<file path="src/rtl/uart_pkg.sv">
// rtl/uart_pkg.sv - shared UART types and constants
//
// Shared by uart_tx and uart_rx. Holds the transmit state encoding, the
// data width and the default clock/baud settings used by both halves.
package uart_pkg;

  typedef enum logic [2:0] {
    IDLE   = 3'd0,
    START  = 3'd1,
    DATA   = 3'd2,
    PARITY = 3'd3,
    STOP   = 3'd4
  } tx_state_t;

  localparam int          UART_DATA_BITS   = 8;
  localparam logic [31:0] CLK_FREQ_DEFAULT = 32'd12_000_000;
  localparam logic [31:0] BAUDRATE_DEFAULT = 32'd9600;

endpackage

</file>
<file path="src/rtl/uart_baud_gen.sv">
// rtl/uart_baud_gen.sv - bit-period tick generator
//
// Counts 0..baud_cycles-1 and raises tick for one clock on the last count.
// A clear restarts the count, so the first tick lands exactly baud_cycles
// clocks after the clearing edge.
//
// Ports:
//   clk    in  system clock
//   reset  in  synchronous active-high reset
//   clear  in  restart the bit period at this edge
//   tick   out one-cycle pulse marking the end of a bit period
module uart_baud_gen #(
  parameter int baud_cycles = 1250
) (
  input  logic clk,
  input  logic reset,
  input  logic clear,
  output logic tick
);

  localparam int              CNT_W = (baud_cycles > 1) ? $clog2(baud_cycles) : 1;
  localparam logic [CNT_W-1:0] LAST = CNT_W'(baud_cycles - 1);

  logic [CNT_W-1:0] cnt;

  // Wrapping on tick keeps every period exactly baud_cycles long, so the
  // bit boundaries never accumulate drift.
  always_ff @(posedge clk) begin
    if (reset || clear || tick) begin
      cnt <= '0;
    end else begin
      cnt <= cnt + 1'b1;
    end
  end

  assign tick = (cnt == LAST);

endmodule

</file>
<file path="src/rtl/uart_tx.sv">
// rtl/uart_tx.sv - UART transmitter, 8N1 (8E1 with UART_TX_PARITY_EN)
//
// Serialises one byte per accepted request: start bit, 8 data bits LSB
// first, optional even-parity bit, stop bit. Optional feature macro:
// UART_TX_PARITY_EN inserts the parity bit and makes the frame 11 bits.
//
// Ports:
//   clk       in  system clock
//   reset     in  synchronous active-high reset
//   tx_start  in  send request, only looked at while idle
//   data_in   in  byte to send, latched on the accepting edge
//   tx_out    out serial line, idle high, registered
//   tx_busy   out high while a frame is in progress
//   tx_done   out one-cycle pulse at the end of the stop bit
module uart_tx
  import uart_pkg::*;
#(
  parameter logic [31:0] clk_freq = CLK_FREQ_DEFAULT,
  parameter logic [31:0] baudrate = BAUDRATE_DEFAULT
) (
  input  logic       clk,
  input  logic       reset,
  input  logic       tx_start,
  input  logic [7:0] data_in,
  output logic       tx_out,
  output logic       tx_busy,
  output logic       tx_done
);

  localparam int baud_cycles = int'(clk_freq / baudrate);

  tx_state_t                 state;
  logic [UART_DATA_BITS-1:0] shift;
  logic [2:0]                bit_idx;
  logic                      tick;
  logic                      accept;
  logic                      clear;
`ifdef UART_TX_PARITY_EN
  logic                      parity;
`endif

  assign accept = (state == IDLE) && tx_start;
  // Restart the bit period on accept so the start bit is a full period.
  assign clear  = accept || tick;

  uart_baud_gen #(
    .baud_cycles(baud_cycles)
  ) u_baud_gen (
    .clk  (clk),
    .reset(reset),
    .clear(clear),
    .tick (tick)
  );

  always_ff @(posedge clk) begin
    if (reset) begin
      state   <= IDLE;
      shift   <= '0;
      bit_idx <= '0;
      tx_out  <= 1'b1;
      tx_busy <= 1'b0;
      tx_done <= 1'b0;
`ifdef UART_TX_PARITY_EN
      parity  <= 1'b0;
`endif
    end else begin
      tx_done <= 1'b0;
      case (state)
        IDLE: begin
          tx_out  <= 1'b1;
          tx_busy <= 1'b0;
          if (tx_start) begin
            shift   <= data_in;
            bit_idx <= '0;
            state   <= START;
            tx_out  <= 1'b0;
            tx_busy <= 1'b1;
`ifdef UART_TX_PARITY_EN
            parity  <= ^data_in;
`endif
          end
        end
        START: begin
          if (tick) begin
            state  <= DATA;
            tx_out <= shift[0];
          end
        end
        DATA: begin
          if (tick) begin
            if (bit_idx == 3'd7) begin
`ifdef UART_TX_PARITY_EN
              state  <= PARITY;
              tx_out <= parity;
`else
              state  <= STOP;
              tx_out <= 1'b1;
`endif
            end else begin
              // Drive the next bit straight from shift[1] so tx_out changes
              // on the same edge as the shift.
              shift   <= shift >> 1;
              bit_idx <= bit_idx + 3'd1;
              tx_out  <= shift[1];
            end
          end
        end
`ifdef UART_TX_PARITY_EN
        PARITY: begin
          if (tick) begin
            state  <= STOP;
            tx_out <= 1'b1;
          end
        end
`endif
        STOP: begin
          if (tick) begin
            state   <= IDLE;
            tx_out  <= 1'b1;
            tx_busy <= 1'b0;
            tx_done <= 1'b1;
          end
        end
        default: begin
          state   <= IDLE;
          tx_out  <= 1'b1;
          tx_busy <= 1'b0;
        end
      endcase
    end
  end

endmodule

</file>
<file path="config.mk">
export PLATFORM = ihp-sg13g2
export DESIGN_NAME = uart_tx
export DESIGN_NICKNAME = d
export VERILOG_FILES = /design/src/rtl/uart_pkg.sv /design/src/rtl/uart_baud_gen.sv /design/src/rtl/uart_tx.sv
export SDC_FILE = /design/constraint.sdc
export NUM_CORES = 1
export LEC_CHECK = 0
export ABC_AREA = 0
export BUFFER_PORTS_ARGS = -buffer_cell sg13g2_buf_2
export CORE_UTILIZATION = 60
export DETAILED_ROUTE_END_ITERATION = 12
export HOLD_SLACK_MARGIN = 0.08
export MAX_ROUTING_LAYER = Metal4
export PLACE_DENSITY = 0.82
export SLEW_MARGIN = 20
export SYNTH_ARGS = -nofsm -noshare
export SYNTH_HDL_FRONTEND = slang
export SYNTH_SLANG_ARGS = --single-unit
export TNS_END_PERCENT = 1
</file>
<file path="constraint.sdc">
create_clock -name clk -period 2.1 [get_ports clk]
set_clock_uncertainty 0.05 [all_clocks]
set_input_delay 0.525 -clock clk [delete_from_list [all_inputs] [get_ports clk]]
set_output_delay 0.525 -clock clk [all_outputs]
set_load 0.005 [all_outputs]
</file>
==> results by group, run 1 <==
Pwr
  • Power Internal: 0.810 mW
  • Logic pwr share: ~7.3%
  • PD cells: 304 nW/um^2
  • Seq pwr share: 76.9%
  • LEAKAGE: approximately 89 nW
  • Switch share: around 16%
  • VDD IR max: just under 3000 uV
  • NetSw: ~0.15 mW
  • Clk network pwr share: between 15 and 20%

Detailed routing
  • Total vias in the final route: 1319
  • DRT Pass-1 Iters: 4
  • Drt total wl: ~4700 um
  • WL Metal2: ~2600 um
  • Metal3 wire len: between 1500 and 2000 um
  • Drt drc: 0
  • Drt wl/cell: approximately 22 um
  • Vias per cell: just over 6
  • Iteration-0 DRC Markers: 62
  • Routed length on Metal4: around 280 um
  • DRT antenna net count: 0

Setup path
  • Slowest-stage cell, CP: nand3_1
  • Critical Path Start Type: flip-flop
  • Max incr delay on CP: approximately 340 ps
  • Worst endpoint required time: between 2000 and 2500 ps
  • WP data arrival: approximately 1500 ps
  • Max FO, Critical Path: 8
  • Setup CP Type: flip-flop to flip-flop
  • CP cell instances: nor2_1 > nand3_1 > a21o_1 > a221oi_1
  • Crit path capture type: flip-flop

Floorplanning
  • Number of cell rows: 17
  • Die height: 104 um
  • I/O pin count: 14
  • Core Footprint: about 4400 sq um
  • Initial Util: around two thirds
  • Tap Cells: 0
  • DIE AREA: approximately 11000 sq um
  • Chip width: 104 um

STA
  • Max-fanout violation count: 0
  • Rel. slew slack: between 80% and 90%
  • Maximum clock rate: approximately 670 MHz
  • Final Max Slew Viols: 0
  • RSZ-0062 raised after global routing: no
  • Period utilization: a little under three quarters
  • Final Worst Setup Slack: around 600 ps
  • Hold Slack: roughly 270 ps
  • Final critical-path required period: 1490 ps
  • Final Hold Violating Endpoints: 0
  • TNS Setup: 0 ps
  • Worst slew pin tran: around 410 ps
  • Final setup violating endpoints: 0

Cells and area
  • Area growth syn-to-layout: 11.1%
  • Design Area, Final: 3170 sq um
  • Diode count: 0
  • Post-layout utilization of the core: 71.9%
  • Share of layout cells above drive strength 1: about a tenth
  • NumNets Final: approximately 230

Synthesis
  • Post-synth top area cell: dfrbpq_1
  • Yosys top cell area share: roughly half
  • Mapped cell area: around 2900 sq um
  • Mapped Cells: around 170
  • Register area share after synthesis: just under 50%
  • Netlist cell types: 31
  • Ys Warns: 1
  • Area contributors post-synth: dfrbpq_1, nand3_1, a21oi_1
  • Syn avg cell area: around 16 sq um
  • Yosys reg bits: 28

Global route
  • Largest net degree at the start of global routing: 9
  • Antenna violations before repair: 0
  • Grt ovf: 0
  • First-pass GRT wire length: approximately 8000 um
  • Total global-route track usage: 9.14%
  • Number of global-route vias before repair: 1319

CTS
  • # resized after CTS: 0
  • Worst-Skew Late Latency: 210 ps
  • Postcts setup bufs: 0
  • Longest Clk Path Bufs: 2
  • Clock transition at path regs: around 80 ps
  • CTS sink count: 28
  • Hold Buf Count CTS: 0
  • TritonCTS Buffers: 5
  • Htree depth: 2
  • CTS root buf: buf_2
  • CTS tree: built

Placed design
  • RePlAce Congestion: about 0.53
  • IO buf count: 13
  • DP HPWL: ~3500 um
  • DP Worst Slack: around 450 ps
  • Placed Area: 3130 sq um

Run status
  • Status: complete, no violations

Flow run
  • Max cap viols: 0

Min path
  • HP Class: flip-flop to flip-flop
[flip-flops by register name, indices dropped and copies added (netlist names)]
name / count
tx_done: 1
bit_idx: 3
u_baud_gen.cnt: 11
tx_busy: 1
shift: 8
tx_out: 1
state: 3
[critical path: cells and delay by family (launching register included)]
| family | cells | cell delay [ps] |
|---|---|---|
| simple gates | 2 | 570 |
| compound gates | 2 | 460 |
| flops | 1 | 260 |
[final cells by class]
type | instances | area [sq um]
Fill cell | 214 | 1240
Inverter | 11 | 59.9
Clock buffer | 5 | 45.4
Multi-Input combinational cell | 122 | 1310
Sequential cell | 28 | 1370
Tie cell | 28 | 203
Timing Repair Buffer | 22 | 183
[power groups by stage]
stage	Combinational [mW]	Clock, mW	Sequential (mW)
detailed placement	0.0682	0	0.756
CTS	0.0693	0.159	0.740
finish	0.0703	0.153	0.741
global route	0.0792	0.182	0.739
floorplan	0.0511	0	0.754
global placement	0.0654	0	0.756
[layout by cell type (no fill, tap or decap), drive strengths merged, types with 3 or more instances in the layout]
cell / n
a21o: 10
a21oi: 16
a221oi: 8
and4: 3
buf: 27
dfrbpq: 28
inv: 11
mux2: 3
nand2: 6
nand3: 16
nand4: 5
nor2: 14
nor2b: 6
o21ai: 6
or2: 3
tiehi: 28
xnor2: 3
xor2: 8
[synthesized netlist by cell type, drive strengths merged]
cell type  instances
nor2b              6
or4                2
xnor2              3
nand2b             2
a221oi             8
a21oi             16
and2               2
xor2               8
nand3b             2
mux2               3
a21o              10
buf               11
or2                3
nor3               2
nor4               2
and4               3
nand3             16
nand4              5
inv               11
o21ai              6
nand2              6
tiehi              1
and3               2
nor2              14
a22oi              1
dfrbpq            28
[per-layer routing]
metal	global-route usage, %	vias to the layer above	part of all wire [%]
Metal4	0.406	0	6.1
Metal5	-	-	0
Metal2	18.7	571	56
Metal3	8.55	55	38
Metal1	-	693	-
[path summary, 6_finish.rpt]
path              slack (ps)      from       end  cells after the start
hold reg to reg          270  shift[4]  shift[4]                      2
setup / recovery         610  state[2]  shift[0]                      4
hold / removal           270  shift[4]  shift[4]                      2
setup reg to reg         610  state[2]  shift[0]                      4
[metrics by stage]
stage | instances | total power, mW
2_1_floorplan | 200 | 0.805
3_5_place_dp | 211 | 0.825
6_report | 216 | 0.964
3_3_place_gp | 211 | 0.821
4_1_cts | 216 | 0.969
5_1_grt | 216 | 1.00
[logic make-up after synthesis]
group | count (synthesis) | share of synthesized area (%)
xor+xnor | 11 | 5.59
mux | 3 | 1.91
buf+inv | 22 | 5.85
flops | 28 | 48.1
other cells | 1 | 0.254
compound gates | 41 | 16.1
simple gates | 67 | 22.3
(Power assumes the default switching activity.)
==> run 2, diff against run 1 <==
--- a/config.mk
+++ b/config.mk
@@ -7,11 +7,12 @@
 export LEC_CHECK = 0
 export ABC_AREA = 0
 export BUFFER_PORTS_ARGS = -buffer_cell sg13g2_buf_2
-export CORE_UTILIZATION = 60
+export CORE_ASPECT_RATIO = 1.25
+export CORE_UTILIZATION = 53
 export DETAILED_ROUTE_END_ITERATION = 12
 export HOLD_SLACK_MARGIN = 0.08
 export MAX_ROUTING_LAYER = Metal4
-export PLACE_DENSITY = 0.82
+export PLACE_DENSITY = 0.77
 export SLEW_MARGIN = 20
 export SYNTH_ARGS = -nofsm -noshare
 export SYNTH_HDL_FRONTEND = slang
==> constraint.sdc (replaced) <==
create_clock -name clk -period 1.35 [get_ports clk]
set_clock_uncertainty 0.05 [all_clocks]
set_input_delay 0.3375 -clock clk [delete_from_list [all_inputs] [get_ports clk]]
set_output_delay 0.3375 -clock clk [all_outputs]
set_load 0.005 [all_outputs]
==> results by group, run 2 (synthesized netlist as in run 1, its figures left out) <==
Run status
  • Status: complete, no violations

Detailed routing
  • Drt wl/cell: 21.1 um (-2.9%)
  • Iteration-0 DRC Markers: 126 (+100%)
  • Drt drc: 0 (unchanged)
  • Total vias in the final route: 1321 (+0.15%)
  • Vias per cell: 5.92 (-3.0%)
  • DRT Pass-1 Iters: 4 (unchanged)
  • DRT antenna net count: 0 (unchanged)
  • Drt total wl: 4700 um (+0.26%)

Pwr
  • VDD IR max: 2610 uV (-11%)
  • Switch share: 15.7% (-0.27 points)
  • Power Internal: 1.33 mW (+65%)
  • LEAKAGE: 130 nW (+45%)
  • Seq pwr share: 73.3% (-3.6 points)
  • Logic pwr share: 7.2% (about the same)
  • Power Total: 1.58 mW (+64%)
  • NetSw: 0.248 mW (+61%)
  • Clk network pwr share: 19.5% (+3.6 points)
  • PD cells: 484 nW/um^2 (+59%)

Cells and area
  • Most flop-heavy register: u_baud_gen.cnt
  • Share of layout cells above drive strength 1: 12.1% (+1.9 points)
  • Layout Cells excl Fill: 223 (+3.2%)
  • Design Area, Final: 3270 sq um (+3.0%)
  • Register area: 1370 sq um (unchanged)
  • NumNets Final: 236 (+3.1%)
  • Area growth syn-to-layout: 14.5%
  • Commonest cells after routing, fill and taps aside: dfrbpq_1, tiehi, buf_2, nand3_1, a21oi_1
  • Largest register FFs: 11 (unchanged)
  • Diode count: 0 (unchanged)
  • Multi-input gate area: 1320 sq um (+0.83%)
  • Top flop regs: u_baud_gen.cnt (11), shift (8)
  • Layout fillers: 286 (+34%)

Global route
  • Number of global-route vias before repair: 1312 (-0.53%)
  • Grt ovf: 0 (unchanged)
  • Largest net degree at the start of global routing: 9 (unchanged)
  • Total global-route track usage: 8.28% (-0.86 points)
  • First-pass GRT wire length: 7880 um (-1.5%)
  • Antenna violations before repair: 0 (unchanged)

Floorplanning
  • Chip width: 101 um (-3.2%)
  • Core Footprint: 5180 sq um (+17%)
  • Tap Cells: 0 (unchanged)
  • DIE AREA: 11800 sq um (+9.0%)
  • I/O pin count: 14 (unchanged)
  • Initial Util: 55.1% (-9.6 points)
  • Die height: 117 um (+13%)
  • Number of cell rows: 21 (+4)

CTS
  • CTS tree: built
  • Hold Buf Count CTS: 0 (unchanged)
  • Worst-Skew Late Latency: 200 ps (about the same)
  • Htree depth: 2 (unchanged)
  • CTS root buf: buf_4
  • Longest Clk Path Bufs: 2 (unchanged)
  • CTS sink count: 28 (unchanged)
  • Clock transition at path regs: 50 ps (-30 ps)
  • TritonCTS Buffers: 5 (unchanged)

STA
  • Max-fanout violation count: 0 (unchanged)
  • Maximum clock rate: 791 MHz (+18%)
  • Final critical-path required period: 1260 ps (-229 ps)
  • Worst slew pin tran: 211 ps (-202 ps)
  • RSZ-0062 raised after global routing: no
  • Final Max Slew Viols: 0 (unchanged)
  • Final Hold Violating Endpoints: 0 (unchanged)
  • Period utilization: 93.6% (+23 points)
  • Final setup violating endpoints: 0 (unchanged)
  • Hold Slack: 259 ps (-14.2 ps)
  • Rel. slew slack: 91.6% (+8.1 points)
  • TNS Setup: 0 ps (unchanged)

Setup path
  • Max incr delay on CP: 250 ps (-90 ps)
  • Slowest-stage cell, CP: or4_1
  • Setup CP Type: flip-flop to flip-flop
  • Most used cell, CP: or4_1
  • Worst endpoint required time: 1350 ps (-760 ps)
  • Max FO, Critical Path: 7 (-1)
  • CP cell instances: or4_1 > or4_1 > a21o_1 > a221oi_1
  • Critical Path Start Type: flip-flop
  • Crit path capture type: flip-flop
  • WP data arrival: 1260 ps (-240 ps)

Min path
  • HP Class: flip-flop to flip-flop

Placed design
  • RePlAce Congestion: 0.549 (+2.9%)
  • IO buf count: 13 (unchanged)
  • Placed Area: 3180 sq um (+1.8%)
  • DP HPWL: 3790 um (+7.2%)
  • Post-placement cell count: 218 (+3.3%)

Flow run
  • Max cap viols: 0 (unchanged)
-- run 2: area by class of cell --
class / instances / area share (%)
timing repair buffer: 29 / 7.38
clock buffer: 5 / 2.22
tie: 28 / 6.22
sequential: 28 / 42.0
multi-input combinational: 122 / 40.4
inverter: 11 / 1.83
-- run 2: critical path, delay by kind of cell, from the launching register on --
| kind | cells | cell delay, ps |
|---|---|---|
| flops | 1 | 220 |
| simple gates | 2 | 440 |
| compound gates | 2 | 400 |
-- run 2: worst paths after layout --
path                      from          to  cells past startpoint  slack [ps]
min reg2reg         bit_idx[2]  bit_idx[2]                      2         260
max          u_baud_gen.cnt[1]    shift[5]                      4          90
max reg2reg  u_baud_gen.cnt[1]    shift[5]                      4          90
min                 bit_idx[2]  bit_idx[2]                      2         260
-- run 2: per-layer routing --
metal	GRT usage, %	part of all wire (%)	wire length [um]
Metal4	0	3.1	148
Metal5	-	0	0
Metal2	18.3	65	3070
Metal3	6.87	32	1490
-- run 2: through the flow --
step / setup slack [ps] / utilization [%]
final: 86.2 / 63.1
after global routing: 19.0 / 63.1
after CTS: 91.2 / 62.8
after detailed placement: 105 / 61.4
after global placement: 172 / 61.4
after floorplan: 249 / -
-- run 2: power by group through the flow --
stage	sequential (mW)	clock, mW	combinational [mW]
2_1_floorplan	1.17	0	0.0795
4_1_cts	1.16	0.320	0.112
6_report	1.16	0.308	0.114
5_1_grt	1.16	0.344	0.129
3_3_place_gp	1.17	0	0.108
3_5_place_dp	1.18	0	0.111
-- run 2: what timing repair did --
item	4_1_cts	5_1_grt
setup buffers	0	0
setup endpoints to repair	0	2
gates resized for setup	0	2
==> run 3, diff against run 2 <==
--- a/config.mk
+++ b/config.mk
@@ -13,6 +13,7 @@
 export HOLD_SLACK_MARGIN = 0.08
 export MAX_ROUTING_LAYER = Metal4
 export PLACE_DENSITY = 0.77
+export SETUP_SLACK_MARGIN = 0.3
 export SLEW_MARGIN = 20
 export SYNTH_ARGS = -nofsm -noshare
 export SYNTH_HDL_FRONTEND = slang
==> results by group, run 3 (synthesized netlist as in run 1, its figures left out) <==
Run status
  • Status: complete, no violations

Detailed routing
  • Iteration-0 DRC Markers: 157 (+25%)
  • Drt wl/cell: 21.0 um (-0.30%)
  • Drt drc: 0 (unchanged)
  • Drt total wl: 4730 um (+0.60%)
  • Vias per cell: 5.97 (+0.84%)
  • DRT antenna net count: 0 (unchanged)
  • DRT Pass-1 Iters: 4 (unchanged)
  • Total vias in the final route: 1344 (+1.7%)

Min path
  • Hold Crit Start: bit_idx[2]
  • Hold depth: 2 (unchanged)
  • HP Class: flip-flop to flip-flop

Cells and area
  • NumNets Final: 238 (+0.85%)
  • Area growth syn-to-layout: 15.7%
  • Top flop regs: u_baud_gen.cnt (11), shift (8)
  • Post-layout utilization of the core: 63.7% (+0.67 points)
  • Diode count: 0 (unchanged)
  • Design Area, Final: 3300 sq um (+1.1%)
  • Commonest cells after routing, fill and taps aside: tiehi, dfrbpq_1, nand3_1, buf_2, a21oi_1
  • Most common cell after layout, fill and taps aside: tiehi
  • Share of layout cells above drive strength 1: 13.8% (+1.7 points)
  • Largest register FFs: 11 (unchanged)
  • Most flop-heavy register: u_baud_gen.cnt

Setup path
  • Critical Path Start Type: flip-flop
  • Crit path capture type: flip-flop
  • Max FO, Critical Path: 8 (+1)
  • CP cell instances: nand2b_1 > or4_1 > buf_4 > buf_1 > and3_1 > o21ai_1
  • WP data arrival: 1200 ps (-60 ps)
  • Max incr delay on CP: 260 ps (about the same)
  • Worst endpoint required time: 1370 ps (+20 ps)
  • Setup CP Type: flip-flop to flip-flop
  • Worst R2R Path Depth: 6 (+2)
  • R2r startpoint: u_baud_gen.cnt[9]
  • Setup crit start: u_baud_gen.cnt[9]
  • Slowest-stage cell, CP: or4_1

STA
  • Worst slew pin tran: 244 ps (+33.3 ps)
  • TNS Setup: 0 ps (unchanged)
  • Period utilization: 87.7% (-5.9 points)
  • Final setup violating endpoints: 0 (unchanged)
  • Final Max Slew Viols: 0 (unchanged)
  • Rel. slew slack: 90.3% (-1.3 points)
  • Maximum clock rate: 845 MHz (+6.7%)
  • Final critical-path required period: 1180 ps (-79.8 ps)
  • Final Hold Violating Endpoints: 0 (unchanged)
  • Max-fanout violation count: 0 (unchanged)
  • Final Worst Setup Slack: 166 ps (+79.8 ps)
  • RSZ-0062 raised after global routing: yes
  • Hold Slack: 263 ps (+4.40 ps)

Placed design
  • DP Worst Slack: 118 ps (+13.2 ps)
  • RePlAce Congestion: 0.549 (unchanged)
  • Placed Area: 3180 sq um (unchanged)
  • DP HPWL: 3730 um (-1.5%)
  • IO buf count: 13 (unchanged)

CTS
  • Clock transition at path regs: 50 ps (about the same)
  • TritonCTS Buffers: 5 (unchanged)
  • CTS root buf: buf_4
  • Htree depth: 2 (unchanged)
  • Worst-Skew Late Latency: 200 ps (about the same)
  • Longest Clk Path Bufs: 2 (unchanged)
  • Hold Buf Count CTS: 0 (unchanged)
  • CTS sink count: 28 (unchanged)
  • CTS tree: built

Global route
  • Antenna violations before repair: 0 (unchanged)
  • Grt ovf: 0 (unchanged)
  • Number of global-route vias before repair: 1277 (-2.7%)
  • Largest net degree at the start of global routing: 9 (unchanged)
  • Total global-route track usage: 8.19% (-0.098 points)
  • First-pass GRT wire length: 7710 um (-2.2%)

Floorplanning
  • Tap Cells: 0 (unchanged)
  • DIE AREA: 11800 sq um (unchanged)
  • Core Footprint: 5180 sq um (unchanged)
  • Number of cell rows: 21 (unchanged)
  • I/O pin count: 14 (unchanged)
  • Chip width: 101 um (unchanged)
  • Initial Util: 55.1% (unchanged)
  • Die height: 117 um (unchanged)

Pwr
  • VDD IR max: 3100 uV (+19%)
  • PD cells: 478 nW/um^2 (-1.2%)
  • LEAKAGE: 129 nW (-0.39%)

Flow run
  • Max cap viols: 0 (unchanged)
## run 3: timing repair
action,4_1_cts,5_1_grt
pin swaps,1,2
resized for setup,4,3
setup buffers,0,2
endpoints found under the setup margin,26,27
## run 3: worst paths after layout
kind,end,slack (ps)
max,tx_out,170
min,bit_idx[2],260
min reg2reg,bit_idx[2],260
max reg2reg,tx_out,170
## run 3: metrics by stage
step	power, mW	cells
after floorplan	1.25	200
after global placement	1.28	218
after detailed placement	1.29	218
after CTS	1.59	223
after global routing	1.64	225
final	1.58	225
## run 3: critical path: cells and delay by family (launching register included)
kind | cells | cell delay, ps
and+or+nand+nor | 3 | 510
buffers and inverters | 2 | 210
AOI/OAI and AO/OA | 1 | 80
DFF | 1 | 200
## run 3: final cells by class
cell class | instances | area (sq um)
Fill cell | 275 | 1880
Timing Repair Buffer | 31 | 261
Inverter | 11 | 59.9
Tie cell | 28 | 203
Multi-Input combinational cell | 122 | 1330
Sequential cell | 28 | 1370
Clock buffer | 5 | 72.6
## run 3: per-layer routing
layer,up-vias,wire (um),GRT usage (%)
Metal5,-,0,-
Metal4,0,267,0.199
Metal3,40,1590,6.80
Metal2,589,2880,17.9
Metal1,715,-,-
## run 3: report_power, final
part,switching [mW],total (mW),internal [mW]
combinational,0.0664,0.116,0.0498
sequential,0.0104,1.16,1.15
clock,0.165,0.303,0.137
